File: src/rtl/mem_pkg.sv
// Shared definitions for the data-memory access path: access sizes, FSM states and
// big-endian lane helpers. Also imported by the CPU decoder.
package mem_pkg;

  localparam logic [1:0] SIZE_BYTE = 2'b00;
  localparam logic [1:0] SIZE_HALF = 2'b01;
  localparam logic [1:0] SIZE_WORD = 2'b10;
  localparam logic [1:0] SIZE_BAD  = 2'b11;

  localparam logic [31:0] LANE_MASK_BYTE = 32'h0000_00FF;
  localparam logic [31:0] LANE_MASK_HALF = 32'h0000_FFFF;
  localparam logic [31:0] LANE_MASK_WORD = 32'hFFFF_FFFF;

  typedef enum logic [1:0] {
    ST_IDLE  = 2'd0,
    ST_READ  = 2'd1,
    ST_WRITE = 2'd2,
    ST_RESP  = 2'd3
  } mem_state_e;

  // Request fields held for the duration of one access
  typedef struct packed {
    logic        we;
    logic [1:0]  size;
    logic        is_unsigned;
    logic [1:0]  lane;
    logic [31:0] wdata;
  } mem_req_t;

  // Big-endian: byte offset 0 lives in bits [31:24]
  function automatic logic [4:0] byte_shift(input logic [1:0] off);
    return {~off, 3'b000};
  endfunction

  function automatic logic [4:0] half_shift(input logic hi);
    return {~hi, 4'b0000};
  endfunction

endpackage

File: src/rtl/mem_access_unit_if.sv
// Pipeline request/response and datamemory port bundle for mem_access_unit.
interface mem_access_unit_if #(
  parameter int unsigned WADDR_W = 11
);
  logic               req_valid;
  logic               req_ready;
  logic               req_we;
  logic [1:0]         req_size;
  logic               req_unsigned;
  logic [31:0]        req_addr;
  logic [31:0]        req_wdata;
  logic               resp_valid;
  logic [31:0]        resp_rdata;
  logic               resp_err;
  logic [WADDR_W-1:0] mem_addr;
  logic [31:0]        mem_wdata;
  logic               mem_write;
  logic               mem_read;
  logic [31:0]        mem_rdata;

  modport master (
    output req_valid, req_we, req_size, req_unsigned, req_addr, req_wdata,
    input  req_ready, resp_valid, resp_rdata, resp_err
  );

  modport slave (
    input  req_valid, req_we, req_size, req_unsigned, req_addr, req_wdata, mem_rdata,
    output req_ready, resp_valid, resp_rdata, resp_err,
           mem_addr, mem_wdata, mem_write, mem_read
  );

  modport memory (
    input  mem_addr, mem_wdata, mem_write, mem_read,
    output mem_rdata
  );
endinterface

File: src/rtl/mem_lane_align.sv
// Big-endian lane extraction with sign/zero extension for loads, and lane merge
// of store data into an existing word for sub-word stores.
module mem_lane_align
  import mem_pkg::*;
(
  input  logic [31:0] word,
  input  logic [1:0]  off,
  input  logic [1:0]  size,
  input  logic        is_unsigned,
  input  logic [31:0] wdata,
  output logic [31:0] load_c,
  output logic [31:0] merge_c
);

  logic [4:0]  shift;
  logic [31:0] mask;
  logic [31:0] lane;

  always_comb begin
    shift = 5'd0;
    mask  = LANE_MASK_WORD;
    case (size)
      SIZE_BYTE: begin
        shift = byte_shift(off);
        mask  = LANE_MASK_BYTE;
      end
      SIZE_HALF: begin
        shift = half_shift(off[1]);
        mask  = LANE_MASK_HALF;
      end
      default: ;
    endcase

    lane = (word >> shift) & mask;

    case (size)
      SIZE_BYTE: load_c = is_unsigned ? lane : {{24{lane[7]}}, lane[7:0]};
      SIZE_HALF: load_c = is_unsigned ? lane : {{16{lane[15]}}, lane[15:0]};
      default:   load_c = word;
    endcase

    // Full-word mask with zero shift degenerates to plain wdata
    merge_c = (word & ~(mask << shift)) | ((wdata & mask) << shift);
  end

endmodule

File: src/rtl/mem_access_unit.sv
// Load/store initiator for the word-addressed datamemory: one request at a time,
// sub-word stores via read-modify-write, bad requests answered without memory access.
module mem_access_unit
  import mem_pkg::*;
#(
  parameter int unsigned WADDR_W   = 11,
  parameter logic [31:0] BASE_ADDR = 32'h0000_0000
) (
  input logic           clk,
  input logic           rst_n,
  mem_access_unit_if.slave bus
);

  localparam int unsigned SPAN_W = WADDR_W + 2;

  mem_state_e         state_q, state_d;
  mem_req_t           req_q, req_d;
  logic [WADDR_W-1:0] widx_q, widx_d;
  logic [31:0]        off;
  logic               bad_c;
  logic [31:0]        load_c, merge_c;

  logic               ready_d, rd_d, wr_d, rv_d, err_d;
  logic [WADDR_W-1:0] addr_d;
  logic [31:0]        wdata_d, rdata_d;

  assign off = bus.req_addr - BASE_ADDR;

  // Range check also catches addresses below BASE_ADDR through the wrap
  always_comb begin
    bad_c = (off >> SPAN_W) != 32'd0;
    case (bus.req_size)
      SIZE_HALF: bad_c = bad_c | off[0];
      SIZE_WORD: bad_c = bad_c | (off[1:0] != 2'b00);
      SIZE_BAD:  bad_c = 1'b1;
      default:   ;
    endcase
  end

  mem_lane_align u_align (
    .word        (bus.mem_rdata),
    .off         (req_q.lane),
    .size        (req_q.size),
    .is_unsigned (req_q.is_unsigned),
    .wdata       (req_q.wdata),
    .load_c      (load_c),
    .merge_c     (merge_c)
  );

  always_comb begin
    state_d = state_q;
    req_d   = req_q;
    widx_d  = widx_q;
    rdata_d = bus.resp_rdata;
    err_d   = bus.resp_err;

    case (state_q)
      ST_IDLE: begin
        if (bus.req_valid) begin
          req_d.we          = bus.req_we;
          req_d.size        = bus.req_size;
          req_d.is_unsigned = bus.req_unsigned;
          req_d.lane        = off[1:0];
          req_d.wdata       = bus.req_wdata;
          widx_d            = off[SPAN_W-1:2];
          if (bad_c) begin
            state_d = ST_RESP;
            rdata_d = 32'd0;
            err_d   = 1'b1;
          end else if (bus.req_we && (bus.req_size == SIZE_WORD)) begin
            state_d = ST_WRITE;
          end else begin
            state_d = ST_READ;
          end
        end
      end
      ST_READ: begin
        if (req_q.we) begin
          state_d = ST_WRITE;
        end else begin
          state_d = ST_RESP;
          rdata_d = load_c;
          err_d   = 1'b0;
        end
      end
      ST_WRITE: begin
        state_d = ST_RESP;
        rdata_d = 32'd0;
        err_d   = 1'b0;
      end
      default: state_d = ST_IDLE;
    endcase

    // Port outputs are registered versions of what the next state requires
    ready_d = (state_d == ST_IDLE);
    rd_d    = (state_d == ST_READ);
    wr_d    = (state_d == ST_WRITE);
    rv_d    = (state_d == ST_RESP);
    addr_d  = (rd_d || wr_d) ? widx_d : '0;
    wdata_d = 32'd0;
    if (wr_d) wdata_d = (state_q == ST_READ) ? merge_c : req_d.wdata;
  end

  always_ff @(posedge clk or negedge rst_n) begin
    if (!rst_n) begin
      state_q        <= ST_IDLE;
      req_q          <= '0;
      widx_q         <= '0;
      bus.req_ready  <= 1'b1;
      bus.resp_valid <= 1'b0;
      bus.resp_rdata <= 32'd0;
      bus.resp_err   <= 1'b0;
      bus.mem_addr   <= '0;
      bus.mem_wdata  <= 32'd0;
      bus.mem_write  <= 1'b0;
      bus.mem_read   <= 1'b0;
    end else begin
      state_q        <= state_d;
      req_q          <= req_d;
      widx_q         <= widx_d;
      bus.req_ready  <= ready_d;
      bus.resp_valid <= rv_d;
      bus.resp_rdata <= rdata_d;
      bus.resp_err   <= err_d;
      bus.mem_addr   <= addr_d;
      bus.mem_wdata  <= wdata_d;
      bus.mem_write  <= wr_d;
      bus.mem_read   <= rd_d;
    end
  end

endmodule
File: src/flat_wrapper.sv
// flat-port wrapper written by rule: the top's interface ports become plain ports
module mem_access_unit_flat import mem_pkg::*;
#(
  parameter int unsigned WADDR_W   = 11,
  parameter logic [31:0] BASE_ADDR = 32'h0000_0000
)
  (clk, rst_n, bus_req_valid, bus_req_we, bus_req_size, bus_req_unsigned, bus_req_addr, bus_req_wdata, bus_mem_rdata, bus_req_ready, bus_resp_valid, bus_resp_rdata, bus_resp_err, bus_mem_addr, bus_mem_wdata, bus_mem_write, bus_mem_read);
  mem_access_unit_if #(.WADDR_W(WADDR_W)) bus_i ();
  input logic clk;
  input logic rst_n;
  input wire logic [$bits(bus_i.req_valid)-1:0] bus_req_valid;
  input wire logic [$bits(bus_i.req_we)-1:0] bus_req_we;
  input wire logic [$bits(bus_i.req_size)-1:0] bus_req_size;
  input wire logic [$bits(bus_i.req_unsigned)-1:0] bus_req_unsigned;
  input wire logic [$bits(bus_i.req_addr)-1:0] bus_req_addr;
  input wire logic [$bits(bus_i.req_wdata)-1:0] bus_req_wdata;
  input wire logic [$bits(bus_i.mem_rdata)-1:0] bus_mem_rdata;
  output wire logic [$bits(bus_i.req_ready)-1:0] bus_req_ready;
  output wire logic [$bits(bus_i.resp_valid)-1:0] bus_resp_valid;
  output wire logic [$bits(bus_i.resp_rdata)-1:0] bus_resp_rdata;
  output wire logic [$bits(bus_i.resp_err)-1:0] bus_resp_err;
  output wire logic [$bits(bus_i.mem_addr)-1:0] bus_mem_addr;
  output wire logic [$bits(bus_i.mem_wdata)-1:0] bus_mem_wdata;
  output wire logic [$bits(bus_i.mem_write)-1:0] bus_mem_write;
  output wire logic [$bits(bus_i.mem_read)-1:0] bus_mem_read;
  assign bus_i.req_valid = bus_req_valid;
  assign bus_i.req_we = bus_req_we;
  assign bus_i.req_size = bus_req_size;
  assign bus_i.req_unsigned = bus_req_unsigned;
  assign bus_i.req_addr = bus_req_addr;
  assign bus_i.req_wdata = bus_req_wdata;
  assign bus_i.mem_rdata = bus_mem_rdata;
  assign bus_req_ready = bus_i.req_ready;
  assign bus_resp_valid = bus_i.resp_valid;
  assign bus_resp_rdata = bus_i.resp_rdata;
  assign bus_resp_err = bus_i.resp_err;
  assign bus_mem_addr = bus_i.mem_addr;
  assign bus_mem_wdata = bus_i.mem_wdata;
  assign bus_mem_write = bus_i.mem_write;
  assign bus_mem_read = bus_i.mem_read;
  mem_access_unit #(.WADDR_W(WADDR_W), .BASE_ADDR(BASE_ADDR)) u_core (.clk(clk), .rst_n(rst_n), .bus(bus_i));
endmodule
File: config.mk
export PLATFORM = asap7
export DESIGN_NAME = mem_access_unit_flat
export DESIGN_NICKNAME = d
export VERILOG_FILES = /design/src/rtl/mem_pkg.sv /design/src/rtl/mem_access_unit_if.sv /design/src/rtl/mem_lane_align.sv /design/src/rtl/mem_access_unit.sv /design/src/flat_wrapper.sv
export SDC_FILE = /design/constraint.sdc
export NUM_CORES = 1
export LEC_CHECK = 0
export BUFFER_PORTS_ARGS = -buffer_cell BUFx2_ASAP7_75t_R
export CORE_UTILIZATION = 35
export CORNER = WC
export DETAILED_ROUTE_END_ITERATION = 16
export GPL_TIMING_DRIVEN = 0
export PLACE_DENSITY = 0.65
export SLEW_MARGIN = 10
export SYNTH_ARGS = -nofsm -noshare
export SYNTH_HDL_FRONTEND = slang
export SYNTH_SLANG_ARGS = --single-unit
File: constraint.sdc
# times in ps, capacitances in fF
create_clock -name clk -period 450 [get_ports clk]
set_input_delay 67.5 -clock clk [delete_from_list [all_inputs] [get_ports clk]]
set_output_delay 67.5 -clock clk [all_outputs]
set_load 10 [all_outputs]
After elaboration in Yosys (flattened, before gate mapping)
Index checks and enable logic that the tools add are counted.
Word-level totals
  register bits: 131
  word-level logic and storage cells: 75
Operators by class
  eq/ne operators: 12
  shifts and indexed selects: 3
  mux-type cells: 26
  bitwise gates (word level): 9
  reductions and logical operators: 10
Operators with widths (count)
  32-bit 2-to-1 mux: 9
  32-bit case mux with 2 select lines: 2
  32-bit AND: 3
  32-bit case mux with 3 select lines: 1
  32-bit by 5-bit << shifter with 32-bit output: 2
  11-bit 2-to-1 mux: 3
  32-bit NOT: 1
  32-bit OR: 1
  32-bit nonzero test: 1
  32-bit by 5-bit right shift with 32-bit output: 1
  2-bit == test, second input constant: 5
  5-bit case mux with 2 select lines: 1
  2-bit by 1-bit == test with 1-bit output, second input constant: 4
  2-bit logical NOT: 3
  2-bit 2-to-1 mux: 3
  1-bit case mux with 3 select lines: 2
  2-bit case mux with 3 select lines: 1
  1-bit 2-to-1 mux: 4
  2-bit inequality test, second input constant: 2
  4-bit AND reduction: 1
  3-bit nonzero test: 1
  2-bit by 1-bit inequality test with 1-bit output, second input constant: 1
  2-bit NOT: 1
  1-bit OR: 2
  5 further kinds: 5

Longest topological paths before layout
Gate-level depths: netlist of run 1.
  word-level depth: 9
  depth in mapped cells: 8

By module
From an unflattened synthesis of run 1, not the netlist that was laid out.
Unflattened totals
  cells, all modules: 976
  area total of the unflattened synthesis: 128.989 um^2
By module, submodules not included
  mem_access_unit: times used 1, cells each 774, area each 109.408 um^2, sequential area each 49.659 um^2
  mem_lane_align: times used 1, cells each 202, area each 19.581 um^2, sequential area each 0.000 um^2

Worst setup path after synthesis of run 1
OpenSTA, ideal clock, no wires.
  path kind: register -> register
  start point: reg u_core.req_q[33] (netlist bit)
  end point: reg u_core.bus.resp_rdata[22] (netlist name)
  setup time: 13.4 ps
  data arrival time: 412.1 ps
  data required time: 436.6 ps
  slack: 24.5 ps
  stages on the path, launching flop included: 7
  path through: DFFASRHQNx1 > AND2x4 > OR3x1 > OA211x2 > OA211x2 > BUFx6f > AO221x1
Between the ends
  cells in the longest elaborated chain, start to end: 8
  elaborated cells on any way between the ends: 10
  those cells by class: 1 x shift; 6 x mux; 3 x bitwise
RTL lines
  start, declared: RTL line mem_access_unit.sv:17  | mem_req_t req_q, req_d;
  start signal, assigned: RTL line mem_access_unit.sv:119  | req_q <= req_d;
  1-bit NOT or 2-bit NOT (tied branches): RTL line mem_pkg.sv:36, mem_pkg.sv:32
  5-bit case mux with 2 select lines (*): RTL line mem_lane_align.sv:22  | case (size)
  32-bit by 5-bit right shift with 32-bit output (*): RTL line mem_lane_align.sv:34  | lane = (word >> shift) & mask;
  32-bit AND (*): RTL line mem_lane_align.sv:34
  32-bit 2-to-1 mux, on equally long branches: RTL line mem_lane_align.sv:38, mem_lane_align.sv:37
  32-bit case mux with 2 select lines (*): RTL line mem_lane_align.sv:36  | case (size)
  32-bit 2-to-1 mux (*): RTL line mem_access_unit.sv:78  | if (req_q.we) begin
  32-bit case mux with 3 select lines (*): RTL line mem_access_unit.sv:57  | case (state_q)
Every way passes the cells marked *; elsewhere a longest branch is shown, timed or not. The select of a mux whose other input is x is not followed.
A chain may end at the register's enable or synchronous reset.

Final worst setup path of run 1
  start point: reg u_core.req_q[32] (netlist bit)
  end point: reg u_core.bus.resp_rdata[16] (netlist name)
Between the ends
  cells in the longest elaborated chain, start to end: 8
  elaborated cells on any way between the ends: 9
  those cells by class: 1 x shift; 6 x mux; 2 x bitwise
RTL lines
  2-bit NOT (*): RTL line mem_pkg.sv:32  | return {~off, 3'b000};
  5-bit case mux with 2 select lines (*): RTL line mem_lane_align.sv:22
  32-bit by 5-bit right shift with 32-bit output (*): RTL line mem_lane_align.sv:34
  32-bit AND (*): RTL line mem_lane_align.sv:34
  32-bit 2-to-1 mux, on equally long branches: RTL line mem_lane_align.sv:38, mem_lane_align.sv:37
  32-bit case mux with 2 select lines (*): RTL line mem_lane_align.sv:36
  32-bit 2-to-1 mux (*): RTL line mem_access_unit.sv:78
  32-bit case mux with 3 select lines (*): RTL line mem_access_unit.sv:57
Marked as above.

==> impl_metrics.ini, run 1 <==
[power_and_ir_drop]
p_total_mw = 1.725
power_switching_mw = 0.7709
comb_power_share_pct = 58.2
power.density_mw_per_mm2 = 12620
p_leak_nw = 1423
vdd_drop_max_v = 0.004018
internal_power_mw = 0.9529
p_seq_share_pct = 26.2
switching_share_pct = 44.68
clock_power_share_pct = 15.6

[clocking]
numCtsBuffers = 17
clock_sinks = 131
root_buffer = BUFx4
cts_tree = built
cts-htree-levels = 4
clk_pin_slew_ps = 24
clkLatencyLatePin_ps = 127
clock_tree.buffer_depth = 2

[die]
fp.dieArea_um2 = 358.3
initial_core_util_pct = 35.45
coreArea_um2 = 282.9
num_rows = 62
die_x_um = 18.93
num_io_pins = 183
fp.dieH_um = 18.93

[sta]
hold_viol_final = 0
setup_viol = 4
min_period_ps = 451.7
period_share_pct = 100.4
fmax_ghz = 2.214
tns_ps = -5.079
setup_slack_ps = -1.748
worstMarginPinSlew_ps = 237.2
clock_skew_ps = 9.278
drv_slew = 0
rsz0062_at_grt = true
slew_headroom_pct = 25.88

[route]
drt_iter0_drc = 271
wl_per_cell_um = 2.346
routed-via-count = 8473
drcViolationCount = 0
viasPerCell = 6.883
drtPass1Iterations = 5
antenna_left = 0
wl_um = 2888

[setup_path]
crit_top_cell = OA211x2
cpMaxStageDelayCell = DFFASRHQNx1
critPathMaxFanout = 6
criticalPathCategory = flip-flop to flip-flop
max_stage_delay_ps = 125
path_cells = AND3x4 > OR3x1 > OA211x2 > OA211x2 > BUFx3 > AO221x1
end_kind = flip-flop
crit_required_ps = 562
startpoint_type = flip-flop
reg2reg_depth = 6
cp_data_arrival_time_ps = 564

[placement]
gp_congestion = 0.6099
portBuffers = 182
hpwl_um = 2191
dpl-instance-area_um2 = 123.8

[global_route]
grt_max_degree = 51
first_global_vias = 7613
grt-ovfl-total = 0
grt.total_usage_pct = 9.745
grt_pass1_wl_um = 4288

[synthesis]
synth_warnings = 1
synth_cells = 668
ys_seq_area_share_pct = 49.51
async_flop_share_pct = 100.0
synth_top_area_share_pct = 49.51
postSynthAreaPerCell_um2 = 0.1502
ys_top_cells_by_count = 131 x DFFASRHQNx1, 112 x INVx1, 67 x OA21x2
synth_cell_types = 31
synth.most_common_cell = DFFASRHQNx1
syn_area_um2 = 100.3
synth_ff_type = DFFASRHQNx1
yosys-top-cells-area = DFFASRHQNx1 50%, AO221x1 7.0%, OA21x2 6.8%, INVx1 4.9%, BUFx2 3.9%
synth_top_area_cell = DFFASRHQNx1
synth-seq-cells = 131

[run]
maxCapViolations = 0

[finish]
drive_above_1_share_pct = 50.41
insertedDiodeCount = 0
fin_area_um2 = 136.7
fin_nets = 1197
area_delta_synth_final_pct = 36.32

[min_path]
whs_path_depth = 4
hp-class = input pin to flip-flop

[outcome]
violations = negative setup slack
outcome = complete, but fails checks
critical path: cells and delay by family, from the launching register on:
family,cells,cell delay (ps)
AOI/OAI and AO/OA,3,170
buffers and inverters,1,38
DFF,1,125
and+or+nand+nor,2,104
power by group through the flow:
stage	clock network (mW)	logic (mW)	registers (mW)
after floorplan	0	0.788	0.451
after global placement	0	0.960	0.459
after detailed placement	0	0.965	0.458
after CTS	0.272	0.984	0.452
after global routing	0.282	1.04	0.458
final	0.269	1.00	0.452
flip-flops by register name, summed over array words and instances (netlist names), 2 cells and up:
name,cells
u_core.bus.mem_addr,11
u_core.state_q,2
u_core.req_q,38
u_core.widx_q,11
u_core.bus.mem_wdata,32
u_core.bus.resp_rdata,32
cell families after synthesis:
| group | share of synthesized area (%) |
|---|---|
| buffers and inverters | 9.317 |
| other | 0.04360 |
| and+or+nand+nor | 12.97 |
| DFF | 49.51 |
| AOI/OAI and AO/OA | 28.17 |
metal layers:
| layer | up-vias | track usage, % | share of wire (%) | wire (um) |
|---|---|---|---|---|
| M1 | 3056 | - | - | - |
| M2 | 4593 | 22.26 | 36 | 1042 |
| M3 | 710 | 18.90 | 48 | 1374 |
| M4 | 114 | 3.834 | 13 | 366 |
| M5 | 0 | 2.953 | 3.6 | 105 |
| M6 | 0 | 0 | 0 | 0 |
| M7 | - | 0 | 0 | 0 |
final cells by class:
type,instances,area [um^2]
fill,1506,146.2
tie,131,5.730
sequential,131,49.66
inverter,112,4.913
tap,124,3.616
clock inverter,13,1.618
multi-input combinational,366,41.63
timing repair buffer,277,21.20
buffer,58,4.636
clock buffer,19,3.747
cell usage in the layout (no fill, tap or decap), drive strengths merged, types with 3 or more instances in the layout:
cell type  count
INV          123
NAND3          3
NAND2         27
AO221         48
AO21          40
AO222          7
OR2           36
BUF          354
NOR2           5
OA222          8
OR4            5
OA221         15
DFFASRHQN    131
TIEHI        131
AND4           3
AND2          35
AND3          15
AO32          10
OR3           10
OA21          67
OA211         18
OAI22          8
worst paths after layout:
path	endpoint	from	slack (ps)
min reg2reg	u_core.bus.resp_err$_DFFE_PN0P_	u_core.bus.resp_err$_DFFE_PN0P_	86
min	u_core.req_q[35]$_DFFE_PN0P_	bus_req_size[0]	7
max	u_core.bus.resp_rdata[16]$_DFFE_PN0P_	u_core.req_q[32]$_DFFE_PN0P_	-2
max reg2reg	u_core.bus.resp_rdata[16]$_DFFE_PN0P_	u_core.req_q[32]$_DFFE_PN0P_	-2
max in group asynchronous	u_core.req_q[4]$_DFF_PN0_	rst_n	326
min in group asynchronous	u_core.bus.resp_err$_DFFE_PN0P_	rst_n	9
metrics by stage:
step | util, % | setup WS (ps) | hold slack (ps) | cells
after global placement | 43.43 | -163.3 | 85.22 | 1104
final | 48.33 | -1.748 | 7.319 | 1231
after global routing | 48.33 | -6.912 | 0.4519 | 1231
after CTS | 47.58 | 0.4189 | 0.1215 | 1210
after detailed placement | 43.76 | -29.50 | 78.19 | 1106
after floorplan | - | 24.46 | 24.66 | 798
timing repair:
item                                    4_1_cts  5_1_grt
resized for setup                             5       13
hold buffers                                 70       15
endpoints found under the setup margin       27       66
hold endpoints to repair                     90       15
setup buffers                                 2        6
pin swaps                                     1        4
(Power assumes the default switching activity.)
==> inputs of run 2 (changes only) <==
ABC_AREA = 1   (was not set)
==> run 2 against run 1 <==
Against the previous run:
- the run now ends clean
- sequential power fell by 3%
- core utilization decreased by 0.95 points
- wire length grew 2.5%
- global-route usage decreased by 0.79 points
- final area rose by 11%
- total power rose by 25%
- register-to-register slack improved by 12 ps
- worst hold slack got worse by 2.8 ps
- clock skew is 1.2 ps lower
- clock power increased by 7.4%
==> impl_metrics.ini, run 2 <==
[placement]
portBuffers = 182
hpwl_um = 2313
pre_cts_ws_ps = -62.29
gp_congestion = 0.6054
dp_cells = 1302

[route]
wl_per_cell_um = 2.078
drcViolationCount = 0
drtPass1Iterations = 4
dr_wl_m3_um = 1361
wl_m4_um = 300
drt_iter0_drc = 149
routed-via-count = 8794
wl_m2_um = 1171
viasPerCell = 6.171
antenna_left = 0
highest-signal-layer = M5
wl_um = 2961

[sta]
clock_skew_ps = 8.070
min_period_ps = 439.8
drv_slew = 0
fmax_ghz = 2.274
hold_viol_final = 0
hold_ws_ps = 4.483
worstMarginPinSlew_ps = 146.1
slew_headroom_pct = 54.33
period_share_pct = 97.74
setup_slack_ps = 10.19
setup_viol = 0

[setup_path]
reg2reg_depth = 9
criticalPathCategory = flip-flop to flip-flop
r2r-end = u_core.bus.resp_rdata[26]$_DFFE_PN0P_
ff2ff_setup_slack_ps = 10
startpoint_type = flip-flop
end_kind = flip-flop
critPathMaxFanout = 10
cp_data_arrival_time_ps = 530
crit_required_ps = 540
r2r_start = u_core.state_q[0]$_DFF_PN0_
startpoint = u_core.state_q[0]$_DFF_PN0_

[global_route]
grt_pass1_wl_um = 4452
grt-ovfl-total = 0
first_global_vias = 8075
grt.total_usage_pct = 8.958
grt_max_degree = 61

[clocking]
clock_tree.buffer_depth = 2
numCtsBuffers = 17
cts-htree-levels = 4
clock_sinks = 131
clk_pin_slew_ps = 24
clkLatencyLatePin_ps = 126
cts_tree = built
root_buffer = BUFx4

[die]
num_rows = 66
coreArea_um2 = 321.4
num_io_pins = 183
fp.dieArea_um2 = 402.8
die_x_um = 20.07
fp.dieH_um = 20.07
initial_core_util_pct = 35.56

[power_and_ir_drop]
power.density_mw_per_mm2 = 14160
clock_power_share_pct = 13.4
p_seq_share_pct = 20.4
p_total_mw = 2.157
comb_power_share_pct = 66.2
p_leak_nw = 1547
power_switching_mw = 1.020
internal_power_mw = 1.135
switching_share_pct = 47.28
vdd_drop_max_v = 0.004355

[synthesis]
postSynthAreaPerCell_um2 = 0.1335
synth_cells = 856
syn_area_um2 = 114.3
ys_seq_area_share_pct = 43.45
async_flop_share_pct = 100.0
yosys-top-cells-area = DFFASRHQNx1 43%, OAI21x1 7.3%, INVx1 6.8%, OA21x2 6.3%, NOR2x1 5.4%
synth_top_area_share_pct = 43.45
synth.most_common_cell = INVx1
synth_ff_type = DFFASRHQNx1
synth_warnings = 1
synth_cell_types = 28
synth_top_area_cell = DFFASRHQNx1
ys_top_cells_by_count = 178 x INVx1, 131 x DFFASRHQNx1, 72 x OAI21x1
synth-seq-cells = 131

[finish]
num-fill-cells = 1663
multi_input_area_um2 = 51.60
register_area_um2 = 49.66
regMostFlops = u_core.req_q
largest_register_ffs = 38
final_common_cell = BUFx2
area_delta_synth_final_pct = 33.26
reg.largest.list = u_core.req_q (38), u_core.bus.mem_wdata (32), u_core.bus.resp_rdata (32)
insertedDiodeCount = 0
stdcell_count = 1425
drive_above_1_share_pct = 39.83
final_cell_mix = 292 x BUFx2, 178 x INVx1, 131 x DFFASRHQNx1, 131 x TIEHIx1, 72 x OAI21x1
fin_nets = 1384

[min_path]
hp-class = input pin to flip-flop
min_to = u_core.req_q[19]$_DFF_PN0_
whs_path_depth = 4
hold_start = bus_req_wdata[19]

[run]
maxCapViolations = 0

[outcome]
outcome = complete, no violations
run 2: cell count changes in the layout (fill, tap and decap cells not counted), sizes merged, moves of 15 or more:
cell   delta
AND2     -19
AO21     +24
INV      +69
OA211    -18
OA221    -15
NOR2     +94
AOI21    +39
AO221    -48
OR2      -24
OAI21    +72
NAND2    +32
run 2: worst max path at each step:
stage,end,slack (ps),cells past startpoint
finish,u_core.bus.resp_rdata[26]$_DFFE_PN0P_,10,9
global route,u_core.bus.resp_rdata[17]$_DFFE_PN0P_,-4,9
CTS,u_core.bus.mem_wdata[8]$_DFF_PN0_,1,11
detailed placement,u_core.bus.resp_rdata[4]$_DFFE_PN0P_,-62,8
global placement,u_core.bus.req_ready$_DFF_PN1_,-173,1
floorplan,u_core.bus.resp_rdata[0]$_DFFE_PN0P_,-2,8
run 2: per-layer routing:
metal,up-vias,track usage (%)
M5,0,2.820
M1,3398,-
M4,103,3.694
M2,4754,21.03
M7,-,0
M3,539,16.64
M6,0,0
run 2: cells by family after synthesis:
kind of cell    count (synthesis)  share of synthesized area [%]
compound gates                289                          27.79
buf+inv                       240                          11.67
simple gates                  195                          17.05
flops                         131                          43.45
other cells                     1                        0.03828
run 2: layout make-up:
cell class,instances,area share (%)
plain buffers,56,3.791
clock buffers,23,3.016
inverters,184,5.371
flip-flops and latches,131,32.61
clock inverters,8,0.4883
repair buffers,276,14.55
multi-input cells,484,33.88
tie cells,131,3.763
well taps,132,2.528
run 2: critical path, stage by stage (launching register included):
cell         delay (ps)
DFFASRHQNx1         101
BUFx2                38
BUFx2                29
NOR2x2               31
NOR2x2               25
INVx1                19
AOI21x1              51
BUFx4f               59
OAI21x1              23
NAND2x1              25
run 2: stage by stage:
stage               instance area, um^2  utilization (%)  TNS (ps)
finish                            152.3            47.38         0
global placement                  137.2            42.69     -7088
CTS                               149.0            46.35         0
floorplan                         120.1                -    -18.87
detailed placement                138.2            42.99     -2620
global route                      152.3            47.38    -10.96
run 2: power groups by stage:
stage | Combinational [mW] | Clock, mW | Sequential [mW]
floorplan | 1.11 | 0 | 0.439
global placement | 1.29 | 0 | 0.447
detailed placement | 1.30 | 0 | 0.447
CTS | 1.36 | 0.293 | 0.440
global route | 1.49 | 0.303 | 0.445
finish | 1.43 | 0.289 | 0.440
run 2: timing repair:
action	4_1_cts	5_1_grt
cloned	1	4
resized for setup	14	27
setup buffers	12	15
hold endpoints to repair	183	10
setup endpoints to repair	78	77
hold buffers	50	10
pin swaps	3	7
==> inputs of run 3 (changes only) <==
CTS_BUF_LIST = BUFx4_ASAP7_75t_R   (was not set)
PLACE_DENSITY = 0.67   (was 0.65)
==> run 3 against run 2 <==
Against the previous run:
- clock skew is 1.1 ps higher
- worst setup slack worse by 1.5 ps
- fmax is 0.35% lower
- global-route usage is 0.16 points lower
- largest cell class unchanged
- largest power group unchanged
==> impl_metrics.ini, run 3 (same netlist as run 2, synthesis figures left out) <==
[route]
wl_um = 2949
wl_m4_um = 342
dr_wl_m3_um = 1371
wl_per_cell_um = 2.094
wl_m2_um = 1094
drt_iter0_drc = 179
drtPass1Iterations = 4
routed-via-count = 8793
drcViolationCount = 0
viasPerCell = 6.245
antenna_left = 0

[finish]
drive_above_1_share_pct = 38.87
final_common_cell = BUFx2
reg.largest.list = u_core.req_q (38), u_core.bus.mem_wdata (32), u_core.bus.resp_rdata (32)
register_area_um2 = 49.66
num-fill-cells = 1733
largest_register_ffs = 38
insertedDiodeCount = 0
final_cell_mix = 267 x BUFx2, 178 x INVx1, 131 x DFFASRHQNx1, 131 x TIEHIx1, 72 x OAI21x1
multi_input_area_um2 = 51.47
area_delta_synth_final_pct = 30.33
regMostFlops = u_core.req_q
fin_nets = 1366

[global_route]
first_global_vias = 8049
grt_max_degree = 51
grt.total_usage_pct = 8.802
grt-ovfl-total = 0
grt_pass1_wl_um = 4373

[die]
num_io_pins = 183
num_rows = 66
die_x_um = 20.07
initial_core_util_pct = 35.56
fp.dieH_um = 20.07
fp.dieArea_um2 = 402.8
coreArea_um2 = 321.4

[power_and_ir_drop]
p_total_mw = 2.052
p_leak_nw = 1477
vdd_drop_max_v = 0.004219
power.density_mw_per_mm2 = 13780

[placement]
gp_congestion = 0.6007
hpwl_um = 2328
portBuffers = 182

[sta]
drv_slew = 0
hold_viol_final = 0
worstMarginPinSlew_ps = 109.6
period_share_pct = 98.08
min_period_ps = 441.3
setup_viol = 0
tns_ps = 0
clock_skew_ps = 9.124
fmax_ghz = 2.266
rsz0062_at_grt = true
slew_headroom_pct = 65.75

[setup_path]
startpoint_type = flip-flop
startpoint = u_core.state_q[1]$_DFF_PN0_
cp_data_arrival_time_ps = 525
criticalPathCategory = flip-flop to flip-flop
r2r_start = u_core.state_q[1]$_DFF_PN0_
critPathMaxFanout = 10
end_kind = flip-flop
crit_required_ps = 534

[outcome]
outcome = complete, no violations

[clocking]
root_buffer = BUFx4
clk_pin_slew_ps = 39
cts-htree-levels = 4
clock_tree.buffer_depth = 2
clock_sinks = 131
numCtsBuffers = 17
cts_tree = built
clkLatencyLatePin_ps = 115

[min_path]
hp-class = input pin to flip-flop
hold_start = bus_req_unsigned

[run]
maxCapViolations = 0
[run 3: per-layer routing]
layer | track usage, % | up-vias
M7 | 0 | -
M4 | 3.511 | 109
M3 | 16.32 | 602
M5 | 3.331 | 2
M2 | 20.31 | 4716
M6 | 0 | 0
M1 | - | 3364
[run 3: what timing repair did]
item	in CTS	in global routing
resized for setup	15	33
cloned	0	5
setup buffers	14	20
hold endpoints to repair	77	7
hold buffers	27	7
setup endpoints to repair	78	79
pin swaps	4	7
[run 3: final cells by class]
cell class	instances	area share, %
multi-input combinational	484	34.56
buffer	56	3.886
timing repair buffer	258	14.04
sequential	131	33.34
inverter	184	5.502
clock inverter	14	1.008
tie	131	3.847
clock buffer	18	1.233
tap	132	2.584
[run 3: path summary, 6_finish.rpt]
check,to,slack (ps),depth (start not counted)
max in group asynchronous,u_core.req_q[12]$_DFF_PN0_,327,5
setup / recovery,u_core.bus.mem_wdata[9]$_DFF_PN0_,9,7
hold reg to reg,u_core.bus.resp_rdata[12]$_DFFE_PN0P_,81,1
min in group asynchronous,u_core.bus.resp_rdata[26]$_DFFE_PN0P_,17,4
hold / removal,u_core.req_q[34]$_DFFE_PN0P_,7,3
setup reg to reg,u_core.bus.mem_wdata[9]$_DFF_PN0_,9,7
[run 3: report_power, final]
group / total [mW] / switching [mW] / leakage, nW / internal, mW
logic: 1.43 / 0.855 / 1140 / 0.575
registers: 0.437 / 0.0494 / 282 / 0.387
clock network: 0.184 / 0.114 / 51.0 / 0.0698
total: 2.05 / 1.02 / 1480 / 1.03
[run 3: per-stage QoR]
step | utilization (%) | std cells | hold slack (ps) | cell area [um^2] | worst slack [ps]
2_1_floorplan | - | 986 | 24.66 | 120.1 | -2.097
3_3_place_gp | 42.69 | 1300 | 82.14 | 137.2 | -161.3
3_5_place_dp | 43.08 | 1303 | 82.85 | 138.5 | -68.13
4_1_cts | 45.23 | 1376 | 0.4387 | 145.4 | 0.06978
5_1_grt | 46.34 | 1408 | 0.1230 | 148.9 | -3.042
6_report | 46.34 | 1408 | 7.135 | 148.9 | 8.660
[run 3: worst max-delay path: stages (launching register included)]
cell and delay, ps:
DFFASRHQNx1 112, AND3x1 37, BUFx3 40, BUFx3 53
BUFx3 51, OA21x2 45, AO22x1 52, NOR2x2 17
